<file path="config.mk">
export PLATFORM = asap7
export DESIGN_NAME = enable_div_gen
export DESIGN_NICKNAME = d
export VERILOG_FILES = /design/src/rtl/enable_div_gen.sv
export SDC_FILE = /design/constraint.sdc
export NUM_CORES = 1
export LEC_CHECK = 0
export ABC_CLOCK_PERIOD_IN_PS = 365
export BUFFER_PORTS_ARGS = -buffer_cell BUFx2_ASAP7_75t_R
export CAP_MARGIN = 20
export CORE_MARGIN = 0.75
export CORE_UTILIZATION = 51
export CORNER = TC
export CTS_CLUSTER_DIAMETER = 5
export CTS_CLUSTER_SIZE = 14
export DETAILED_ROUTE_END_ITERATION = 8
export MAX_ROUTING_LAYER = M5
export PLACE_DENSITY_LB_ADDON = 0.25
export SYNTH_ARGS = -nofsm -noshare
export SYNTH_HDL_FRONTEND = slang
export SYNTH_SLANG_ARGS = --single-unit
</file>
<file path="constraint.sdc">
# times in ps, capacitances in fF
create_clock -name clk -period 365 [get_ports clk]
set_input_delay 18.25 -clock clk [delete_from_list [all_inputs] [get_ports clk]]
set_output_delay 18.25 -clock clk [all_outputs]
set_load 5 [all_outputs]
</file>
<file path="src/rtl/enable_div_gen.sv">
// Programmable clock-enable divider: one-cycle o_en strobe every N i_ce cycles, periodic or one-shot.
// Zero latency: o_en/o_busy are combinational from registers and i_ce; no backpressure, i_ce only gates counting.
module enable_div_gen #(
    parameter int WIDTH       = 4,
    parameter int DEFAULT_DIV = 10
) (
    input  logic             clk,
    input  logic             i_rst_n,
    input  logic             i_sclr,
    input  logic             i_ce,
    input  logic [WIDTH-1:0] i_div,
    input  logic             i_load,
    input  logic             i_oneshot,
    input  logic             i_start,
    output logic             o_en,
    output logic [WIDTH-1:0] o_cnt,
    output logic             o_busy,
    output logic             o_div_err
);

    typedef enum logic {
        IDLE = 1'b0,
        RUN  = 1'b1
    } state_t;

    localparam logic [WIDTH-1:0] DEF_DIV = WIDTH'(DEFAULT_DIV);
    localparam logic [WIDTH-1:0] ONE     = WIDTH'(1);

    state_t           state_q, state_d;
    logic [WIDTH-1:0] cnt_q, cnt_d;
    logic [WIDTH-1:0] div_q, div_d;
    logic [WIDTH-1:0] pend_q, pend_d;
    logic             err_q, err_d;

    logic             wrap;
    logic             apply;
    logic [WIDTH-1:0] apply_val;
    logic             apply_zero;

    assign wrap       = (state_q == RUN) && i_ce && (cnt_q == div_q - ONE);
    assign apply      = i_sclr || wrap || (state_q == IDLE);
    // A load on an apply point bypasses the stale shadow value.
    assign apply_val  = i_load ? i_div : pend_q;
    assign apply_zero = (apply_val == '0);

    always_ff @(posedge clk or negedge i_rst_n) begin
        if (!i_rst_n) begin
            state_q <= IDLE;
        end else begin
            state_q <= state_d;
        end
    end

    always_comb begin
        state_d = state_q;
        if (i_sclr) begin
            state_d = i_oneshot ? IDLE : RUN;
        end else begin
            case (state_q)
                IDLE:    if (!i_oneshot || i_start) state_d = RUN;
                RUN:     if (wrap && i_oneshot) state_d = IDLE;
                default: state_d = IDLE;
            endcase
        end
    end

    always_comb begin
        o_busy    = (state_q == RUN);
        o_en      = (state_q == RUN) && i_ce && (cnt_q == '0);
        o_cnt     = cnt_q;
        o_div_err = err_q;
    end

    always_comb begin
        pend_d = i_load ? i_div : pend_q;
        div_d  = div_q;
        if (apply) begin
            div_d = apply_zero ? ONE : apply_val;
        end
        err_d = (err_q && !i_sclr) || (apply && apply_zero);

        cnt_d = cnt_q;
        if (i_sclr || (state_q == IDLE)) begin
            cnt_d = '0;
        end else if (i_ce) begin
            cnt_d = wrap ? '0 : cnt_q + ONE;
        end
    end

    always_ff @(posedge clk or negedge i_rst_n) begin
        if (!i_rst_n) begin
            cnt_q  <= '0;
            div_q  <= DEF_DIV;
            pend_q <= DEF_DIV;
            err_q  <= 1'b0;
        end else begin
            cnt_q  <= cnt_d;
            div_q  <= div_d;
            pend_q <= pend_d;
            err_q  <= err_d;
        end
    end

endmodule

</file>
* Word level (Yosys, flattened, before mapping)
Index checks and enable logic that the tools add are counted.
** Storage, ports and cells
- Register bits after elaboration :: 14
- Word-level logic and storage cells :: 35
** Cells by class
- Add/sub/neg operators :: 2
- Equal/unequal tests :: 1
- Mux-type cells :: 10
- Bitwise operators :: 1
- Reduce and logical (&&, ||, !) cells :: 16
** Operators by type and width (number)
- 4-bit two-way mux :: 5
- 4-bit logical NOT :: 2
- 1-bit logical AND :: 6
- 1-bit logical OR :: 5
- 4-bit by 1-bit adder with 4-bit output, second input constant :: 1
- 4-bit equality test :: 1
- 1-bit two-way mux :: 4
- 4-bit by 1-bit subtractor with 4-bit output, second input constant :: 1
- 1-bit logical NOT :: 2
- 1-bit one-hot mux with 2 select lines :: 1
- 2-bit nonzero test :: 1
- 1-bit inverter :: 1

* Depth between registers and ports, before layout
Gate-level depths: netlist (run 1).
- Depth in word-level cells :: 7
- Gate-level depth with buffers :: 7
- Depth with buffers taken out :: 5

* Least setup slack after synthesis (run 1)
No wires, ideal clock.
- Path type :: register to register
- Start point :: register cnt_q[1], in the netlist o_cnt[1]
- End point :: register div_q[0]
- Arrival :: 249.6 ps
- Required time :: 337.7 ps
- Path slack :: 88.1 ps
- Stages on the path, launching flop included :: 6
- Path buffers :: 0
- Cell sequence :: DFFASRHQNx1 -> XOR2x2 -> OR5x1 -> AND2x4 -> AO21x2 -> AOI22x1
** On the way
- Word-level cells in the longest chain between the ends :: 4
** RTL lines
- start, declared :: line 30 : logic [WIDTH-1:0] cnt_q, cnt_d;
- start signal, assigned :: line 97 : cnt_q <= cnt_d;
- 4-bit equality test :: line 40 : assign wrap = (state_q == RUN) && i_ce && (cnt_q == div_q - ONE);
- 1-bit logical AND :: line 40
- 1-bit logical OR (2 in series) :: line 41 : assign apply = i_sclr || wrap || (state_q == IDLE);
- end signal, assigned :: line 98 : div_q <= div_d;
- end, declared :: line 31 : logic [WIDTH-1:0] div_q, div_d;
No other way between the ends.
A chain may end at the register's enable or synchronous reset.

* Worst setup path after layout (run 1)
- Start point :: register cnt_q[1], in the netlist o_cnt[1]
- End point :: register cnt_q[0], in the netlist o_cnt[0]
** On the way
- Word-level cells in the longest chain between the ends :: 5
** RTL lines
- 4-bit equality test :: line 40
- 1-bit logical AND :: line 40
- 4-bit two-way mux :: line 86 : cnt_d = wrap ? '0 : cnt_q + ONE;
- 4-bit two-way mux :: line 85 : end else if (i_ce) begin
- 4-bit two-way mux :: line 83 : if (i_sclr || (state_q == IDLE)) begin
No other way between the ends. The select of a mux whose other input is x is not followed.

==> results of run 1 <==
## final timing paths
path,slack (ps),to,cells after the start,startpoint
max in group asynchronous,309,pend_q[2],4,i_rst_n
setup / recovery,79,o_cnt[0],5,o_cnt[1]
hold / removal,1,pend_q[0],2,i_div[0]
min in group asynchronous,2,div_q[3],3,i_rst_n
setup reg to reg,79,o_cnt[0],5,o_cnt[1]
hold reg to reg,69,o_div_err,2,o_div_err
## sequential cells by signal, indices dropped and copies added (netlist names)
signal,flops
pend_q,4
o_div_err,1
o_busy,1
div_q,4
o_cnt,4
## cell families after synthesis
family | after synthesis | synth area share
simple gates | 40 | 0.273
compound gates | 22 | 0.196
buf+inv | 19 | 0.0738
flops | 14 | 0.384
xor+xnor | 6 | 0.0706
other cells | 1 | 0.00316
## cells in the final DEF (no fill, tap or decap), types with 4 or more instances in the layout
cell	count
DFFASRHQNx1_ASAP7_75t_R	14
AND2x2_ASAP7_75t_R	5
BUFx2_ASAP7_75t_R	24
TIEHIx1_ASAP7_75t_R	14
AND3x1_ASAP7_75t_R	4
OR2x2_ASAP7_75t_R	4
NOR2x1_ASAP7_75t_R	7
AO21x1_ASAP7_75t_R	7
INVx1_ASAP7_75t_R	12
NAND2x1_ASAP7_75t_R	8
## where the power goes
group          total (W)  internal (W)  switching, W
sequential     0.0000478     0.0000412    0.00000658
combinational  0.0000454     0.0000214     0.0000240
clock          0.0000222    0.00000854     0.0000137
## layer usage
metal,part of all wire,up-vias
M1,-,395
M2,0.35,548
M3,0.50,58
M4,0.097,16
M5,0.040,0
M6,0,0
M7,0,-
## per-stage QoR
stage	instance area (sq um)	cells	hold slack (ps)	setup WS [ps]	total power (W)
final	16.9	172	1.23	79.2	0.000115
after global routing	16.9	172	0.175	72.1	0.000120
after CTS	16.9	172	0.668	79.9	0.000116
after detailed placement	16.4	165	27.7	76.7	0.0000930
after global placement	16.4	165	27.6	80.7	0.0000922
after floorplan	14.4	115	-8.42	88.1	0.0000867
## repair_timing
action	CTS	global route
endpoints found under the hold margin	15	0
gates resized for setup	0	0
hold buffers	4	0
## critical path: stages (launching register included)
cell                     delay [ps]
DFFASRHQNx1_ASAP7_75t_R          84
XOR2x2_ASAP7_75t_R               39
OR5x1_ASAP7_75t_R                61
AND2x4_ASAP7_75t_R               29
AO21x2_ASAP7_75t_R               36
AO32x1_ASAP7_75t_R               34
## layout make-up
cell class	count	area share
Clock buffer	3	0.0129
Inverter	13	0.0345
Multi-Input combinational cell	68	0.441
Sequential cell	14	0.314
Tap cell	38	0.0655
Tie cell	14	0.0362
Timing Repair Buffer	22	0.0957
==> metrics.log, run 1 <==
INFO  metric layout.core_utilization = 0.636
INFO  metric grt_max_degree = 13
INFO  metric cellPowerDensity = just under 7000 nW/um^2
INFO  metric slew-limit-headroom = 0.805
INFO  metric globalRoutem2Util = 0.168
INFO  metric grtUsageTotal = 0.0997
INFO  metric outcome = finished, final reports clean
INFO  metric timing_max_transition_violations_final = 0
INFO  metric synth-main-ff-cell = DFFASRHQNx1_ASAP7_75t_R
INFO  metric syn-instance-count = 102
INFO  metric routed_wl = between 200 and 250 um
INFO  metric clock-root-buffer = BUFx2_ASAP7_75t_R
INFO  metric design.final.nets = ~150
INFO  metric layout.area.seq = roughly 5.3 sq um
INFO  metric floorplan.die_area = 45.0 sq um
INFO  metric final_period_minus_worst_setup_slack = around 290 ps
INFO  metric clk_pin_slew_worst_paths = roughly 25 ps
INFO  metric max_slew.worst_pin.slew = about 62 ps
INFO  metric via_count = between 1000 and 1500
INFO  metric fin_worst_skew = about 3.4 ps
INFO  metric diodes_inserted = 0
INFO  metric worstSetupStartpointType = register
INFO  metric max-cap-violations = 0
INFO  metric final.period_utilization = 0.783
INFO  metric first_global_vias = around 1000
INFO  metric holdCritPathClass = in2reg
INFO  metric synth_seq_area_share = 0.384
INFO  metric post-cts-setup-buffer-count = 0
INFO  metric async_flop_share = 1.00
INFO  metric chipHeight = between 6 and 7 um
INFO  metric gr-usage-m4 = 0.0205
INFO  metric area_growth_syn_to_layout = 22.2%
INFO  metric m4RoutedLength = 24 um
INFO  metric numPortBuffers = 17
INFO  metric grt_first_pass_wirelength = about 420 um
INFO  metric synth_most_common_cell = DFFASRHQNx1_ASAP7_75t_R
INFO  metric cts_tree = built
INFO  metric setup_repair_after_global_routing_missed_its_margin = no
INFO  metric combined_area_of_the_multi_input_logic_cells = roughly 7.5 sq um
INFO  metric drt-pass1-iter-count = 2
INFO  metric die-width = approximately 6.7 um
INFO  metric grt_overflow_total = 0
INFO  metric number_of_violations_reported_at_the_end_of_detailed_routing_iteration_0 = 7
INFO  metric core_region_area = 26.6 sq um
INFO  metric worstPathRequired = 405 ps
INFO  metric routed_via_density = around 5.9
INFO  metric avg_wl_per_cell = 1.44 um
INFO  metric drive_gt1_frac = 0.366
INFO  metric p_leak = between 10 and 15 nW
INFO  metric start_util = 0.520
INFO  metric synth_area = between 10 and 15 sq um
INFO  metric cts_buffers = 3
INFO  metric synthDominantCellAreaShare = 0.384
INFO  metric timing.critical_path.to_type = register
INFO  metric synth_warnings = 1
INFO  metric fp-row-count = 19
INFO  metric h-tree-depth = 1
INFO  metric path_max_fanout = 7
INFO  metric groute.layer.m3.usage = 0.157
INFO  metric report.final.hold_viol_count = 0
INFO  metric fillerInstances = 150
INFO  metric wl_m3 = approximately 120 um
INFO  metric fmax = 3500 MHz
INFO  metric vdd.ir_drop.worst = 0.00305 V
INFO  metric busiest_layer = M2
INFO  metric finalSetupViolCount = 0
INFO  metric top_level_ports = 18
INFO  metric synthDistinctLibCells = 32
INFO  metric clock_insertion_delay_at_the_later_pin_of_the_skew_report = roughly 42 ps
INFO  metric syn-mean-instance-area = around 0.14 sq um
INFO  metric globalplace.congestion = between 0.4 and 0.5
INFO  metric clkSinkCount = 14
INFO  metric hpwlAfterDp = between 150 and 200 um
INFO  metric cell_types_occupying_the_most_area_after_synthesis = DFFASRHQNx1_ASAP7_75t_R (38%), NAND2x1_ASAP7_75t_R (5.1%), AO21x1_ASAP7_75t_R (4.4%)
INFO  metric worst-endpoint-arrival = between 300 and 400 ps
INFO  metric synth.largest_area_cell = DFFASRHQNx1_ASAP7_75t_R
INFO  metric detail-route-antenna-nets = 0
INFO  metric postSynthRegisterBits = 14
INFO  metric yosys-top-cells-count = DFFASRHQNx1_ASAP7_75t_R (14), INVx1_ASAP7_75t_R (12), NAND2x1_ASAP7_75t_R (8), AO21x1_ASAP7_75t_R (7), NOR2x1_ASAP7_75t_R (7)
INFO  metric drc = 0
INFO  metric clock_path_buffers = 2
INFO  metric worstSetupPathType = reg2reg
INFO  metric route.layer.m2.wl = between 80 and 90 um
INFO  metric fin_setup_tns = 0 ps
No activity file was read; power rests on OpenSTA's default activity.
==> inputs of run 2 (changes only) <==
--- a/config.mk
+++ b/config.mk
@@ -5,7 +5,7 @@
 export SDC_FILE = /design/constraint.sdc
 export NUM_CORES = 1
 export LEC_CHECK = 0
-export ABC_CLOCK_PERIOD_IN_PS = 365
+export ABC_CLOCK_PERIOD_IN_PS = 290
 export BUFFER_PORTS_ARGS = -buffer_cell BUFx2_ASAP7_75t_R
 export CAP_MARGIN = 20
 export CORE_MARGIN = 0.75
==> constraint.sdc (replaced) <==
# times in ps, capacitances in fF
create_clock -name clk -period 290 [get_ports clk]
set_input_delay 14.5 -clock clk [delete_from_list [all_inputs] [get_ports clk]]
set_output_delay 14.5 -clock clk [all_outputs]
set_load 5 [all_outputs]
==> metrics.log, run 2 (synthesis results as in run 1) <==
INFO  metric outcome = finished, final reports clean
INFO  metric timing_max_transition_violations_final = 0
INFO  metric area_growth_syn_to_layout = 26.6%
INFO  metric chipHeight = 6.71 um
INFO  metric clkSinkCount = 14
INFO  metric cts_tree = built
INFO  metric report.final.hold_viol_count = 0
INFO  metric netSwitchingPower = a little under 0.00006 W
INFO  metric layout_commonest_cell = BUFx2_ASAP7_75t_R
INFO  metric vdd.ir_drop.worst = around 0.0048 V
INFO  metric clk_pin_slew_worst_paths = 27 ps
INFO  metric cellPowerDensity = approximately 9300 nW/um^2
INFO  metric final_period_minus_worst_setup_slack = 280 ps
INFO  metric h-tree-depth = 1
INFO  metric max_slew.worst_pin.slew = around 68 ps
INFO  metric die-width = approximately 6.7 um
INFO  metric worst-endpoint-arrival = 307 ps
INFO  metric design.final.nets = 152
INFO  metric leading_cell_types_in_the_layout_fill_and_taps_excluded = BUFx2_ASAP7_75t_R (25), DFFASRHQNx1_ASAP7_75t_R (14), TIEHIx1_ASAP7_75t_R (14)
INFO  metric worstPathRequired = roughly 320 ps
INFO  metric grtUsageTotal = 0.0988
INFO  metric hold_buffers = 5
INFO  metric final.period_utilization = 0.965
INFO  metric m4RoutedLength = approximately 14 um
INFO  metric critical-path-slowest-cell = DFFASRHQNx1_ASAP7_75t_R
INFO  metric detail-route-antenna-nets = 0
INFO  metric timing.critical_path.cells = BUFx3 > NAND2x1 > XNOR2x2 > AOI21x1 > AO21x2 > AND4x1
INFO  metric routed_via_density = around 5.8
INFO  metric fp-row-count = 19
INFO  metric fmax = 3570 MHz
INFO  metric reg2reg_to = o_cnt[1]
INFO  metric stdcell_area = 17.5 sq um
INFO  metric crit_end = o_cnt[1]
INFO  metric cts_buffers = 3
INFO  metric worst_path_largest_cell_delay = about 81 ps
INFO  metric reg2regPathDepth = 6
INFO  metric core_region_area = around 27 sq um
INFO  metric route.layer.m2.wl = 95 um
INFO  metric placedInstanceArea = 16.8 sq um
INFO  metric p_leak = roughly 12 nW
INFO  metric clock-root-buffer = BUFx2_ASAP7_75t_R
INFO  metric fin_worst_skew = around 3.0 ps
INFO  metric diodes_inserted = 0
INFO  metric drive_gt1_frac = 0.393
INFO  metric sequentialPowerShare = 0.368
INFO  metric preCtsSetupSlack = between 9 and 10 ps
INFO  metric cts_resized = 0
INFO  metric wl_m3 = approximately 130 um
INFO  metric fin_setup_tns = 0 ps
INFO  metric maxUsedRoutingLayer = M5
INFO  metric clock_group_share_of_total_power = 0.252
INFO  metric start_util = 0.520
INFO  metric worstSetupStartpointType = register
INFO  metric cell_internal_pwr = 0.000104 W
INFO  metric timing.critical_path.to_type = register
INFO  metric grt_first_pass_wirelength = 424 um
INFO  metric finalWorstSetupSlack = between 10 and 15 ps
INFO  metric floorplan.die_area = ~45 sq um
INFO  metric number_of_violations_reported_at_the_end_of_detailed_routing_iteration_0 = 38
INFO  metric worstSetupPathType = reg2reg
INFO  metric r2r_setup_slack = just over 10 ps
INFO  metric clock_path_buffers = 2
INFO  metric globalplace.congestion = between 0.5 and 0.6
INFO  metric setup_repair_after_global_routing_missed_its_margin = no
INFO  metric routed_wl = roughly 250 um
INFO  metric drt-pass1-iter-count = 3
INFO  metric first_global_vias = 1009
INFO  metric r2r_start = div_q[1]
INFO  metric report.power.total = ~0.00016 W
INFO  metric netSwitchingFraction = 0.357
INFO  metric hpwlAfterDp = approximately 200 um
INFO  metric numPortBuffers = 17
INFO  metric top_level_ports = 18
INFO  metric via_count = about 1000
INFO  metric drc = 0
INFO  metric max-cap-violations = 0
INFO  metric grt_overflow_total = 0
INFO  metric post-cts-setup-buffer-count = 0
INFO  metric startpoint = div_q[1]
INFO  metric finalSetupViolCount = 0
INFO  metric avg_wl_per_cell = 1.38 um
INFO  metric slew-limit-headroom = 0.789
INFO  metric clock_insertion_delay_at_the_later_pin_of_the_skew_report = ~42 ps
INFO  metric combPwrFrac = 0.380
INFO  metric holdCritPathClass = in2async
INFO  metric path_max_fanout = 7
INFO  metric grt_max_degree = 15
## run 2: cell count changes in the layout (fill, tap and decap cells not counted), sizes merged
| cell | before | now |
|---|---|---|
| BUF | 25 | 31 |
## run 2: final cells by class
cell class	instances	area, sq um
clock buffers	4	0.394
fillers	146	9.08
inverters	13	0.583
multi-input cells	68	7.46
flip-flops and latches	14	5.31
well taps	38	1.11
tie cells	14	0.612
repair buffers	27	2.04
## run 2: routing by layer
layer  vias up  GRT usage
M5           0     0.0254
M3          42      0.158
M1         407          -
M4          17     0.0205
M2         558      0.165
M6           0          -
M7           -          -
## run 2: stage by stage
step           cells  utilization  hold WS [ps]
2_1_floorplan    115            -         -12.2
3_3_place_gp     169        0.630          23.7
3_5_place_dp     169        0.630          23.7
4_1_cts          178        0.658          3.76
5_1_grt          178        0.658          2.73
6_report         178        0.658          2.31
## run 2: how the worst min path moves through the flow
stage / cells past startpoint / endpoint / startpoint
after global placement: 1 / o_cnt[2] / i_rst_n
after detailed placement: 1 / o_cnt[2] / i_rst_n
after floorplan: 0 / div_q[1] / i_rst_n
final: 3 / o_cnt[2] / i_rst_n
after global routing: 3 / o_cnt[2] / i_rst_n
after CTS: 3 / o_cnt[2] / i_rst_n
## run 2: power by group through the flow
stage                     combinational, W  sequential (W)  clock [W]
after detailed placement         0.0000600       0.0000611          0
after global placement           0.0000595       0.0000608          0
after CTS                        0.0000616       0.0000597  0.0000411
final                            0.0000616       0.0000597  0.0000409
after global routing             0.0000650       0.0000604  0.0000433
after floorplan                  0.0000488       0.0000604          0
## run 2: worst max-delay path: cells and delay by family (launching register included)
kind	cells	cell delay (ps)
flip-flops	1	81
AO/OA/AOI/OAI	2	60
AND/OR/NAND/NOR	2	51
XOR/XNOR	1	40
buffers and inverters	1	31
==> inputs of run 3 (changes only) <==
--- a/config.mk
+++ b/config.mk
@@ -9,7 +9,7 @@
 export BUFFER_PORTS_ARGS = -buffer_cell BUFx2_ASAP7_75t_R
 export CAP_MARGIN = 20
 export CORE_MARGIN = 0.75
-export CORE_UTILIZATION = 51
+export CORE_UTILIZATION = 26
 export CORNER = TC
 export CTS_CLUSTER_DIAMETER = 5
 export CTS_CLUSTER_SIZE = 14
==> metrics.log, run 3 (synthesis results as in run 1) <==
INFO  metric clock_path_buffers = 2
INFO  metric worstPathRequired = 330 ps
INFO  metric combPwrFrac = 0.417
INFO  metric drt-pass1-iter-count = 3
INFO  metric detail-route-antenna-nets = 0
INFO  metric top_level_ports = 18
INFO  metric sequentialPowerShare = 0.393
INFO  metric hpwlAfterDp = 218 um
INFO  metric cell_internal_pwr = 0.0000938 W
INFO  metric core_region_area = a little over 50 sq um
INFO  metric via_count = roughly 1000
INFO  metric start_util = 0.272
INFO  metric p_leak = roughly 12 nW
INFO  metric drive_gt1_frac = 0.401
INFO  metric grt_first_pass_wirelength = between 400 and 500 um
INFO  metric cts_tree = built
INFO  metric critical_path_buf_inv_count = 0
INFO  metric globalplace.congestion = between 0.5 and 0.6
INFO  metric report.final.hold_viol_count = 0
INFO  metric slew-limit-headroom = 0.799
INFO  metric clock_group_share_of_total_power = 0.190
INFO  metric avg_wl_per_cell = 1.43 um
INFO  metric cts_resized = 0
INFO  metric worst_path_largest_cell_delay = ~78 ps
INFO  metric worstSetupPathType = reg2reg
INFO  metric grt_overflow_total = 0
INFO  metric die-width = about 8.8 um
INFO  metric number_of_violations_reported_at_the_end_of_detailed_routing_iteration_0 = 16
INFO  metric timing.critical_path.cells = XNOR2x1 > OR5x1 > AND2x4 > AO21x2 > AO32x1
INFO  metric finalSetupViolCount = 0
INFO  metric diodes_inserted = 0
INFO  metric maxUsedRoutingLayer = M5
INFO  metric numPortBuffers = 17
INFO  metric floorplan.die_area = roughly 77 sq um
INFO  metric grtUsageTotal = 0.0621
INFO  metric hold_buffers = 7
INFO  metric path_max_fanout = 7
INFO  metric layout.core_utilization = 0.354
INFO  metric routed_via_density = ~5.3
INFO  metric fp-row-count = 26
INFO  metric reg2regPathDepth = 5
INFO  metric netSwitchingPower = 0.0000572 W
INFO  metric final_period_minus_worst_setup_slack = 272 ps
INFO  metric fin_setup_tns = 0 ps
INFO  metric routed_wl = approximately 280 um
INFO  metric fin_worst_skew = 2.72 ps
INFO  metric holdCritPathClass = in2async
INFO  metric final.period_utilization = 0.937
INFO  metric clock-root-buffer = BUFx2_ASAP7_75t_R
INFO  metric wl_m3 = between 100 and 150 um
INFO  metric clk_pin_slew_worst_paths = 25 ps
INFO  metric first_global_vias = between 1000 and 1500
INFO  metric route.layer.m2.wl = 119 um
INFO  metric leading_cell_types_in_the_layout_fill_and_taps_excluded = BUFx2_ASAP7_75t_R (27), DFFASRHQNx1_ASAP7_75t_R (14), TIEHIx1_ASAP7_75t_R (14)
INFO  metric preCtsSetupSlack = between 15 and 20 ps
INFO  metric finalWorstSetupSlack = roughly 18 ps
INFO  metric area_growth_syn_to_layout = 29.9%
INFO  metric max_slew.worst_pin.slew = 64.3 ps
INFO  metric max-cap-violations = 0
INFO  metric critical-path-slowest-cell = DFFASRHQNx1_ASAP7_75t_R
INFO  metric chipHeight = just under 9 um
INFO  metric cpLargestDelayFamily = simple AND/OR/NAND/NOR gates
INFO  metric cts_buffers = 3
INFO  metric post-cts-setup-buffer-count = 0
INFO  metric h-tree-depth = 1
INFO  metric worstSetupStartpointType = register
INFO  metric layout_commonest_cell = BUFx2_ASAP7_75t_R
INFO  metric grt_max_degree = 14
INFO  metric cp.depth = 5
INFO  metric clkSinkCount = 14
INFO  metric netSwitchingFraction = 0.379
INFO  metric drc = 0
INFO  metric design.final.nets = around 160
INFO  metric worst-endpoint-arrival = 312 ps
INFO  metric vdd.ir_drop.worst = 0.00131 V
INFO  metric outcome = finished, final reports clean
INFO  metric timing.critical_path.to_type = register
INFO  metric setup_repair_after_global_routing_missed_its_margin = no
INFO  metric cellPowerDensity = approximately 8400 nW/um^2
INFO  metric clock_insertion_delay_at_the_later_pin_of_the_skew_report = approximately 42 ps
INFO  metric timing_max_transition_violations_final = 0
INFO  metric m4RoutedLength = 15 um
INFO  metric fmax = around 3700 MHz
[run 3: changes by cell type in the layout (fill, tap and decap cells not counted)]
cell,change
BUFx2_ASAP7_75t_R,+2
BUFx8_ASAP7_75t_R,-1
BUFx3_ASAP7_75t_R,+1
[run 3: cell type report]
type	count	area, sq um
fillers	273	32.8
multi-input cells	68	7.46
flip-flops and latches	14	5.31
repair buffers	30	2.27
well taps	52	1.52
tie cells	14	0.612
inverters	13	0.583
clock buffers	3	0.219
[run 3: metrics by stage]
step	power [W]	std cells	hold slack, ps	area [sq um]
detailed placement	0.000122	184	25.2	17.2
global placement	0.000121	184	25.3	17.2
global route	0.000159	194	4.42	18.0
finish	0.000151	194	6.20	18.0
CTS	0.000153	194	4.58	18.0
floorplan	0.000109	115	-12.2	14.4
[run 3: final timing paths]
| check | slack (ps) | start | to |
|---|---|---|---|
| hold / removal | 6 | i_rst_n | pend_q[1] |
| setup / recovery | 18 | div_q[1] | o_cnt[0] |
| setup reg to reg | 18 | div_q[1] | o_cnt[0] |
| min in group clk | 8 | i_load | pend_q[0] |
| hold reg to reg | 71 | o_div_err | o_div_err |
| max in group asynchronous | 205 | i_rst_n | pend_q[3] |
[run 3: worst register-to-register path: cells and delay by family (launching register included)]
| kind | cells | stage delay [ps] |
|---|---|---|
| AOI/OAI and AO/OA | 2 | 71 |
| and+or+nand+nor | 2 | 92 |
| DFF | 1 | 78 |
| xor gates and xnor gates | 1 | 29 |
[run 3: power by group through the flow]
stage	combinational [W]	clock, W	sequential (W)
2_1_floorplan	0.0000488	0	0.0000604
4_1_cts	0.0000632	0.0000303	0.0000595
3_3_place_gp	0.0000606	0	0.0000608
3_5_place_dp	0.0000614	0	0.0000609
5_1_grt	0.0000666	0.0000321	0.0000601
6_report	0.0000629	0.0000287	0.0000594
[run 3: layer usage]
| metal | vias to the layer above | GRT usage |
|---|---|---|
| M7 | - | - |
| M4 | 9 | 0.0134 |
| M2 | 576 | 0.105 |
| M6 | 0 | - |
| M1 | 411 | - |
| M5 | 0 | 0.0101 |
| M3 | 37 | 0.101 |
